## src/rtl/ticket_purchase_ctrl.sv

```systemverilog
// Host-side controller that feeds up to four bills into a ticket machine and
// reports the outcome (dispensed, returned, underpaid, protocol error).
module ticket_purchase_ctrl #(
    parameter int RDY_TIMEOUT = 16,
    parameter int CNT_W       = 8
) (
    input  logic             clk,
    input  logic             clear,
    input  logic             req_valid,
    output logic             req_ready,
    input  logic [7:0]       req_bills,
    input  logic             ready,
    input  logic             dispense,
    input  logic             return_sig,
    input  logic             bill,
    output logic             ten,
    output logic             twenty,
    output logic             done,
    output logic [1:0]       status,
    output logic [CNT_W-1:0] ticket_count,
    output logic [CNT_W-1:0] return_count
);

    localparam int TW = $clog2(RDY_TIMEOUT + 1);
    localparam logic [TW-1:0] TMO_LAST = TW'(RDY_TIMEOUT - 1);

    localparam logic [1:0] CODE_TEN    = 2'b01;
    localparam logic [1:0] CODE_TWENTY = 2'b10;
    localparam logic [1:0] ST_OK       = 2'b00;
    localparam logic [1:0] ST_RET      = 2'b01;
    localparam logic [1:0] ST_UNDER    = 2'b10;
    localparam logic [1:0] ST_ERR      = 2'b11;

    typedef enum logic [2:0] {IDLE, WAIT_RDY, INSERT, CHECK, FINISH} state_t;

    state_t          state_r;
    logic [7:0]      bills_r;
    logic [2:0]      slot_r;
    logic [5:0]      total_r;
    logic [TW-1:0]   tmo_r;

    logic [1:0]      cur_code_s;
    logic [1:0]      next_code_s;
    logic [2:0]      next_slot_s;
    logic [5:0]      bill_val_s;
    logic [2:0]      exp_s;
    logic            check_ok_s;
    logic            next_is_bill_s;

    function automatic logic [1:0] code_at(input logic [7:0] bills, input logic [2:0] idx);
        logic [1:0] code;
        case (idx)
            3'd0:    code = bills[1:0];
            3'd1:    code = bills[3:2];
            3'd2:    code = bills[5:4];
            3'd3:    code = bills[7:6];
            default: code = 2'b00;
        endcase
        return code;
    endfunction

    function automatic logic is_bill(input logic [1:0] code);
        return (code == CODE_TEN) || (code == CODE_TWENTY);
    endfunction

    function automatic logic [CNT_W-1:0] sat_inc(input logic [CNT_W-1:0] v);
        return (v == {CNT_W{1'b1}}) ? v : v + CNT_W'(1);
    endfunction

    // Decode current/next bill and the machine response expected for the running total
    always_comb begin
        cur_code_s     = code_at(bills_r, slot_r);
        next_slot_s    = slot_r + 3'd1;
        next_code_s    = code_at(bills_r, next_slot_s);
        next_is_bill_s = (next_slot_s < 3'd4) && is_bill(next_code_s);
        if (cur_code_s == CODE_TWENTY) begin
            bill_val_s = 6'd20;
        end else begin
            bill_val_s = 6'd10;
        end
        // expected {bill, dispense, return_sig}; totals above 50 cannot occur
        if (total_r < 6'd40) begin
            exp_s = 3'b100;
        end else if (total_r == 6'd40) begin
            exp_s = 3'b010;
        end else if (total_r == 6'd50) begin
            exp_s = 3'b001;
        end else begin
            exp_s = 3'b111;
        end
        check_ok_s = ({bill, dispense, return_sig} == exp_s);
    end

    // Purchase state machine with registered handshake, pulse and result outputs
    always_ff @(posedge clk or posedge clear) begin
        if (clear) begin
            state_r      <= IDLE;
            bills_r      <= 8'd0;
            slot_r       <= 3'd0;
            total_r      <= 6'd0;
            tmo_r        <= '0;
            req_ready    <= 1'b1;
            ten          <= 1'b0;
            twenty       <= 1'b0;
            done         <= 1'b0;
            status       <= ST_OK;
            ticket_count <= '0;
            return_count <= '0;
        end else begin
            ten    <= 1'b0;
            twenty <= 1'b0;
            done   <= 1'b0;
            case (state_r)
                IDLE: begin
                    if (req_valid && req_ready) begin
                        bills_r   <= req_bills;
                        slot_r    <= 3'd0;
                        total_r   <= 6'd0;
                        tmo_r     <= '0;
                        req_ready <= 1'b0;
                        if (is_bill(req_bills[1:0])) begin
                            state_r <= WAIT_RDY;
                        end else begin
                            state_r <= FINISH;
                            done    <= 1'b1;
                            status  <= ST_UNDER;
                        end
                    end
                end
                WAIT_RDY: begin
                    if (ready) begin
                        state_r <= INSERT;
                        ten     <= (cur_code_s == CODE_TEN);
                        twenty  <= (cur_code_s == CODE_TWENTY);
                    end else if (tmo_r == TMO_LAST) begin
                        state_r <= FINISH;
                        done    <= 1'b1;
                        status  <= ST_ERR;
                    end else begin
                        tmo_r <= tmo_r + TW'(1);
                    end
                end
                INSERT: begin
                    total_r <= total_r + bill_val_s;
                    state_r <= CHECK;
                end
                CHECK: begin
                    if (!check_ok_s) begin
                        state_r <= FINISH;
                        done    <= 1'b1;
                        status  <= ST_ERR;
                    end else if (total_r == 6'd40) begin
                        state_r      <= FINISH;
                        done         <= 1'b1;
                        status       <= ST_OK;
                        ticket_count <= sat_inc(ticket_count);
                    end else if (total_r == 6'd50) begin
                        state_r      <= FINISH;
                        done         <= 1'b1;
                        status       <= ST_RET;
                        return_count <= sat_inc(return_count);
                    end else begin
                        slot_r <= next_slot_s;
                        if (next_is_bill_s) begin
                            state_r <= INSERT;
                            ten     <= (next_code_s == CODE_TEN);
                            twenty  <= (next_code_s == CODE_TWENTY);
                        end else begin
                            state_r <= FINISH;
                            done    <= 1'b1;
                            status  <= ST_UNDER;
                        end
                    end
                end
                FINISH: begin
                    state_r   <= IDLE;
                    req_ready <= 1'b1;
                end
                default: begin
                    state_r   <= IDLE;
                    req_ready <= 1'b1;
                end
            endcase
        end
    end

endmodule

```

## config.mk

```make
export PLATFORM = ihp-sg13g2
export DESIGN_NAME = ticket_purchase_ctrl
export DESIGN_NICKNAME = d
export VERILOG_FILES = /design/src/rtl/ticket_purchase_ctrl.sv
export SDC_FILE = /design/constraint.sdc
export NUM_CORES = 1
export LEC_CHECK = 0
export BUFFER_PORTS_ARGS = -buffer_cell sg13g2_buf_2
export CORE_AREA = 25 25 118 121
export DETAILED_ROUTE_END_ITERATION = 10
export DIE_AREA = 0 0 143 146
export HOLD_SLACK_MARGIN = 0.02
export PLACE_DENSITY = 0.77
export SLEW_MARGIN = 20
export SYNTH_ARGS = -nofsm -noshare
export SYNTH_HDL_FRONTEND = slang
export SYNTH_SLANG_ARGS = --single-unit
```

## constraint.sdc

```tcl
create_clock -name clk -period 2 [get_ports clk]
set_input_delay 0 -clock clk [delete_from_list [all_inputs] [get_ports clk]]
set_output_delay 0 -clock clk [all_outputs]
set_load 0.01 [all_outputs]
```

# Word level (Yosys, flattened, before mapping)
# Cells that the tools add are included.
# W data, S select, Z words.
totals:
  register_bits: 47
  in_bits: 15
  elab_cells: 133
classes:
  n_addsub: 5
  order_cmp: 2
  eq_ne: 31
  muxes: 58
  bitwise_logic: 4
  reduce_logical: 21
ops:
  columns: ["operator", "count"]
  rows:
  - ["$mux W3", 15]
  - ["$mux W5", 4]
  - ["$mux W1", 19]
  - ["$eq A3 B2 Y1 const B", 6]
  - ["$add A8 B1 Y8 const B", 2]
  - ["$eq A8 B8 Y1 const B", 2]
  - ["$mux W2", 8]
  - ["$ne A2 B2 Y1 const B", 8]
  - ["$pmux W2 S4", 2]
  - ["$eq A6 B6 Y1 const B", 2]
  - ["$pmux W3 S4", 1]
  - ["$pmux W6 S2", 1]
  - ["$pmux W5 S2", 1]
  - ["$reduce_and A5 Y1", 2]
  - ["$eq A3 B1 Y1 const B", 3]
  - ["$logic_not A3 Y1", 3]
  - ["$reduce_and A2 Y1", 4]
  - ["$reduce_and A4 Y1", 2]
  - ["$add A6 B6 Y6", 1]
  - ["$eq A2 B1 Y1 const B", 3]
  - ["$eq A2 B2 Y1 const B", 3]
  - ["$lt A6 B6 Y1 const B", 1]
  - ["$mux W6", 1]
  - ["$pmux W1 S2", 3]
  - ["17 further kinds", 24]

# Depth between registers and ports, before layout
# Gate-level depths: netlist (run 1).
logic_depth:
  word_depth: 11
  depth_mapped: 9
  depth_no_buf: 7

# Least setup slack after synthesis (run 1)
# No wires, ideal clock.
synth_timing:
  kind: "register to register"
  start: "register state_r[2]"
  end: "register ticket_count[5]"
  arrival_ps: 1308
  setup_slack_ps: 569
  path_stages_with_launch: 10
  path_buffers: 2
  path_cell_list: "dfrbpq_1 -> nand2b_2 -> or2_1 -> buf_4 -> or3_1 -> a221oi_1 -> and3_1 -> buf_2 -> nand4_1 -> xnor2_1"
synth_via:
  elab_chain_len: 2
synth_lines:
  columns: ["element", "line", "text"]
  rows:
  - ["from (decl)", "36", "state_t state_r;"]
  - ["from (signal assigned)", "97", "state_r <= IDLE;"]
  - ["from (signal assigned)", "122", "state_r <= WAIT_RDY;"]
  - ["from (signal assigned)", "124", "state_r <= FINISH;"]
  - ["$eq A3 B2 Y1", "113", "case (state_r)"]
  - ["$reduce_and A4 Y1 (no source line)", null, null]
  - ["to (signal assigned)", "156", "ticket_count <= sat_inc(ticket_count);"]
  - ["to (decl)", "20", "output logic [CNT_W-1:0] ticket_count,"]
# No other way between the ends.
# A chain may end at the register's enable or synchronous reset.

# Final worst setup path (run 1)
layout_timing:
  start: "register total_r[4]"
  end: "register return_count[3]"
layout_via:
  elab_chain_len: 6
  elab_cells_between_ends: 9
  classes_between: "order compare: 1; eq/ne: 3; mux: 3; bitwise: 1; reduce/logical: 1"
layout_lines:
  columns: ["element", "line", "text"]
  rows:
  - ["from (decl)", "39", "logic [5:0] total_r;"]
  - ["from (signal assigned)", "144", "total_r <= total_r + bill_val_s;"]
  - ["branches (longest 5 deep; another with $lt A6 B6 Y1)", null, null]
  - ["$reduce_and A5 Y1 (no source line) *", null, null]
  - ["to (signal assigned)", "161", "return_count <= sat_inc(return_count);"]
  - ["to (decl)", "21", "output logic [CNT_W-1:0] return_count"]
# Mark *: on every way between the ends.

==> impl_results.md, run 1 <==
- Overflow after GRT: 0
- Die footprint: 20880 sq um
- Total wire length: 7.748 mm
- Syn nets: 279
- Post-DR vias/cell: 6.133
- Post-DP HPWL: 5.986 mm
- Power per cell area: 546.7 nW/um^2
- CP startpoint kind: register
- Cell Rows: 25
- Fin. max-slew vios: 0
- Mapped Area: 4619 sq um
- Post-cts sizing count: 0
- Synth Register Bits: 46
- Multi-input gate area: 2125 sq um
- Logic pwr share: 28.7%
- FF+latch area: 2253 sq um
- Slew @ Worst Pin: 338.1 ps
- Clock Path Buffers: 2
- H-tree depth: 3
- Clock network power share: 12.9%
- P_sw: 0.7445 mW
- Fin crit period: 1637 ps
- Setup TNS: 0 ps
- Period Utilization, post-route: 81.85%
- Sw Ratio: 26.39%
- Worst endpoint data arrival time: 1750 ps
- Drt drc: 0
- Max Cap Viol: 0
- Seq/Total Area, Yosys: 48.78%
- Final setup vio count: 0
- Via count: 1987
- DRT antenna net count: 0
- P_leak: 246.6 nW
- CTS sink count: 46
- DRT Metal2 WL: 4.329 mm
- Vias in the first global route: 2032
- Synth warn: 1
- Initial antenna violation count: 0
- Pins over their fanout limit: 0
- Slew HR: 86.52%
- Area growth from synthesis to layout: 11.70%
- Pre-Repair DR Iteration Count: 4
- Final Hold Viols: 0
- Inserted Diodes: 0
- Fin nets: 339
- CTS tree: built
- Core Area: 8709 sq um
- GRT Overall Usage: 5.426%
- First-pass GRT wire length: 12.69 mm
- Critical path endpoint category: register
- Die height: 146 microns
- Unrepaired setup endpoints after global routing: false
- Yosys top cell area share: 48.78%
- CP max FO: 6
- Non-filler cells, final: 324
- Tapcells: 0
- WL Metal3: 3.299 mm
- Starting density of the core: 53.04%
- Final Wtd Congestion: 0.5187
- Pin count of the biggest net entering global routing: 9
- I/O pins: 37
- Uppermost layer routed: Metal4
- Hold crit path type: in -> reg
- Worst Skew: 6.278 ps
- Crit path kind: reg -> reg
- Metal4 Wirelength: 120 microns
- CTS clk-pin slew, worst paths: 50 ps
- DR WL/cell: 23.91 microns
- Placed Cells incl. Taps: 304
- # port buffers: 36
- Share of layout cells above drive strength 1: 16.05%
- Status: finished clean
- Critical Path RT: 2120 ps
- Fmax: 0.6109 GHz
- Cts bufs inserted: 9
- Chip width: 143 microns
- Yosys top cell by area: dfrbpq_1
- Layout filler cell count: 466
- Maximum vdd drop: 4.076 mV
- Top post-synthesis cells by area: dfrbpq_1 (49%), mux2_1 (5.9%), o21ai_1 (3.9%), nor2_1 (3.8%), nand2_1 (3.6%)
- Post-Syn Instances: 264
- Root Driver: buf_4
- Count of cell types in the netlist: 35
- Syn Area/Cell: 17.50 sq um
- Skew-Pair Late Insertion Delay: 230 ps
- Cell Int Power: 2.076 mW
- Reg power frac: 58.4%
- DR iter-0 viols: 139
- Synth Flop Type: dfrbpq_1
-- layer usage --
metal | vias to the layer above | global-route usage, %
Metal5 | - | 0
Metal4 | 0 | 0
Metal3 | 25 | 8.153
Metal2 | 882 | 14.14
Metal1 | 1080 | -
-- path summary, 6_finish.rpt --
path	cells past startpoint	to	startpoint	slack [ps]
max	8	return_count[3]$_DFFE_PP0P_	total_r[4]$_DFFE_PP0P_	360
min	4	req_ready$_DFFE_PP1P_	req_valid	90
max reg2reg	8	return_count[3]$_DFFE_PP0P_	total_r[4]$_DFFE_PP0P_	360
min reg2reg	1	ticket_count[2]$_DFFE_PP0P_	ticket_count[2]$_DFFE_PP0P_	290
max in group asynchronous	4	bills_r[6]$_DFFE_PP0P_	clear	1370
min in group asynchronous	2	done$_DFF_PP0_	clear	130
-- flip-flops by register name, indices dropped and copies added, names as in the netlist --
name          count
done              1
bills_r           8
req_ready         1
state_r           3
ten               1
twenty            1
total_r           5
return_count      8
slot_r            3
ticket_count      8
status            2
tmo_r             5
-- critical path, stage by stage (launching register included) --
cell and delay [ps]:
dfrbpq_1 220, buf_1 140, o21ai_1 110, nor2_1 100, xor2_1 160, or3_1 210, nor4_2 280, nand4_1 190
xnor2_1 110
-- Yosys cell counts, types with 5 or more instances --
library cell  number
nor2b_1            5
nor3_1            11
mux2_1            15
a22oi_1            5
and3_1             5
xor2_1             9
inv_1              9
a21oi_1            8
xnor2_1           11
nand2b_1           5
buf_1              5
o21ai_1           20
nand4_1            7
nand3_1           17
a21o_1             5
nand2_1           23
or3_1              5
dfrbpq_1          46
nor2_1            24
nor4_1             5
-- per-stage QoR --
stage	total power [mW]	setup WS [ps]	utilization [%]	hold WS (ps)	cell area, sq um
global route	2.987	217.7	59.25	85.30	5160
finish	2.821	362.9	59.25	85.86	5160
floorplan	2.333	568.5	-	98.65	4619
CTS	2.828	377.8	59.25	77.15	5160
detailed placement	2.455	392.0	55.94	190.8	4872
global placement	2.435	432.4	55.94	188.1	4872
-- cells in the final DEF (no fill, tap or decap) --
cell type,synthesis,routed
buf_2,3,37
nand4_1,7,7
buf_4,1,9
dfrbpq_1,46,46
buf_1,5,15
a21oi_2,1,1
or3_1,5,5
a22oi_1,5,5
a21oi_1,8,8
and3_1,5,5
mux2_1,15,15
and2_1,2,2
dlygate4sd3_1,0,9
nor2b_1,5,5
or2_2,1,1
nor4_2,1,1
and4_1,2,2
xor2_1,9,9
nand3_1,17,17
a221oi_1,3,3
nor3_2,1,1
o21ai_1,20,20
xnor2_1,11,11
mux4_1,1,1
or2_1,3,3
nand2b_1,5,5
nor2b_2,1,1
nor3_1,11,11
nor2_1,24,24
nand2_1,23,23
nand2b_2,1,1
a21o_1,5,5
nor4_1,5,5
inv_1,9,11
-- layout make-up --
cell class                      instances  area share, %
Sequential cell                        46          43.67
Clock inverter                          2         0.2110
Clock buffer                            9          2.532
Multi-Input combinational cell        197          41.17
Inverter                                9         0.9494
Timing Repair Buffer                   61          11.46
-- power groups by stage --
stage          Sequential [mW]  Combinational [mW]  Clock (mW)
3_5_place_dp              1.67               0.786           0
5_1_grt                   1.67               0.901       0.413
6_report                  1.65               0.810       0.363
4_1_cts                   1.65               0.802       0.375
2_1_floorplan             1.63               0.705           0
3_3_place_gp              1.66               0.770           0
-- logic make-up after synthesis --
| kind of cell | synth area share (%) |
|---|---|
| and+or+nand+nor | 23.69 |
| DFF | 48.78 |
| AOI/OAI and AO/OA | 9.305 |
| buffers and inverters | 5.224 |
| xor gates and xnor gates | 6.285 |
| muxes | 6.717 |
-- repair_timing --
item,4_1_cts,5_1_grt
hold buffers,9,0
setup buffers,0,0
hold endpoints to repair,10,0
Note: power is estimated with default switching activity, not from simulation.
==> run 2: changes to the inputs <==
clock period = 1.6 ns   (was 2 ns; I/O delays follow)
==> run 2 against run 1 <==
Compared with the run above:
- flip-flop and latch count stayed put
- first-iteration DRC count is 20% lower
- utilization is 1.2 points higher
- critical path type unchanged
- sequential power is 25% higher
- clock skew is 0.80 ps higher
- non-clock buffer count is 13 higher
- final area is 2.0% higher
- critical endpoint is now ticket_count[5]$_DFFE_PP0P_
- die area stayed put
- clock power is 25% higher
- worst hold slack better by 3.8 ps
- wire length is 5.6% higher
- critical path depth is 1 lower
==> impl_results.md, run 2 (same netlist as run 1, synthesis figures left out) <==
- Clock Path Buffers: 2
- Pins over their fanout limit: 0
- DR WL/cell: 24.28 microns
- Worst r2r src: total_r[1]$_DFFE_PP0P_
- Chip width: 143 microns
- Post-DR vias/cell: 6.309
- CP max FO: 6
- Final Wtd Congestion: 0.5222
- Worst endpoint data arrival time: 1600 ps
- Fin nets: 352
- Status: finished clean
- Slew HR: 86.54%
- Vias in the first global route: 2163
- Period Utilization, post-route: 93.09%
- Overflow after GRT: 0
- Initial antenna violation count: 0
- Total wire length: 8.182 mm
- Pin count of the biggest net entering global routing: 9
- Cts bufs inserted: 9
- Fin crit period: 1490 ps
- Cell Rows: 25
- CTS sink count: 46
- Post-DP HPWL: 6.335 mm
- Root Driver: buf_4
- Share of layout cells above drive strength 1: 16.02%
- Maximum vdd drop: 12.19 mV
- Metal4 Wirelength: 271 microns
- DRT Metal2 WL: 4.435 mm
- Via count: 2126
- CTS clk-pin slew, worst paths: 50 ps
- Layout filler cell count: 450
- Hold crit path type: in -> reg
- Die height: 146 microns
- Die footprint: 20880 sq um
- Top flop regs: bills_r: 8 flops, return_count: 8 flops, ticket_count: 8 flops
- WHS: 89.64 ps
- PnR Total Power: 3.557 mW
- GRT Overall Usage: 5.601%
- Inserted Diodes: 0
- Area growth from synthesis to layout: 13.90%
- Hold Path Origin: req_valid
- Commonest non-fill, non-tap cells in the layout: dfrbpq_1 (46), buf_2 (37), buf_1 (28), nor2_1 (24), nand2_1 (23)
- Starting density of the core: 53.04%
- DR iter-0 viols: 111
- I/O pins: 37
- Critical Path RT: 1710 ps
- Skew-Pair Late Insertion Delay: 230 ps
- Tapcells: 0
- Non-filler cells, final: 337
- Fmax: 0.6714 GHz
- P_leak: 244.3 nW
- Unrepaired setup endpoints after global routing: false
- Critical path endpoint category: register
- WL Metal3: 3.475 mm
- Max Cap Viol: 0
- Final setup vio count: 0
- DRT antenna net count: 0
- Worst Skew: 7.077 ps
- Final Hold Viols: 0
- Core Area: 8709 sq um
- Most common cell after layout, fill and taps aside: dfrbpq_1
- Fin. max-slew vios: 0
- Pre-Repair DR Iteration Count: 4
- CP startpoint kind: register
- Setup TNS: 0 ps
- CTS tree: built
- Placed Cells incl. Taps: 315
- Setup crit start: total_r[1]$_DFFE_PP0P_
- H-tree depth: 3
- Power per cell area: 676.0 nW/um^2
- Drt drc: 0
- Crit path kind: reg -> reg
- # port buffers: 36
- First-pass GRT wire length: 13.18 mm
- Slew @ Worst Pin: 337.5 ps
run 2: repair_timing:
action | CTS | global route
hold buffers | 9 | 0
resized for setup | 1 | 1
pin swaps | 0 | 2
setup buffers | 0 | 2
hold endpoints to repair | 9 | 0
setup endpoints to repair | 1 | 5
run 2: per-stage QoR:
step,utilization [%],worst slack [ps],instance area [sq um]
4_1_cts,60.23,60.14,5245
6_report,60.42,110.5,5262
2_1_floorplan,-,168.5,4619
3_3_place_gp,56.83,99.68,4950
5_1_grt,60.42,18.59,5262
3_5_place_dp,56.83,20.94,4950
run 2: power by group:
group | internal, mW | switching, mW
Sequential | 1.92 | 0.146
Clock | 0.210 | 0.242
Combinational | 0.484 | 0.554
Total | 2.61 | 0.942
run 2: per-layer routing:
metal | vias up | GRT usage (%) | part of all wire, %
Metal1 | 1115 | - | -
Metal5 | - | 0 | 0
Metal4 | 0 | 0.1535 | 3.3
Metal2 | 970 | 14.12 | 54
Metal3 | 41 | 8.672 | 42
run 2: path summary, 6_finish.rpt:
path	end	slack (ps)	cells after the start
worst max-delay path	ticket_count[5]$_DFFE_PP0P_	110	7
worst min-delay path	req_ready$_DFFE_PP1P_	90	4
worst max register to register	ticket_count[5]$_DFFE_PP0P_	110	7
worst min register to register	return_count[3]$_DFFE_PP0P_	300	1
max in group asynchronous	tmo_r[3]$_DFFE_PP0P_	1030	4
min in group asynchronous	ticket_count[6]$_DFFE_PP0P_	120	2
run 2: final cells by class:
cell class | count | area (sq um) | share of cell area, %
clock buffers | 9 | 130.6 | 2.483
clock inverters | 2 | 10.89 | 0.2069
inverters | 9 | 48.99 | 0.9310
multi-input cells | 197 | 2132 | 40.52
flip-flops and latches | 46 | 2253 | 42.83
repair buffers | 74 | 685.8 | 13.03
run 2: critical path: stages (launching register included):
cell and delay [ps]:
dfrbpq_1 230, nor2b_2 150, a22oi_1 120, or3_1 190
a221oi_1 190, and3_2 240, nand4_1 150, xnor2_1 110
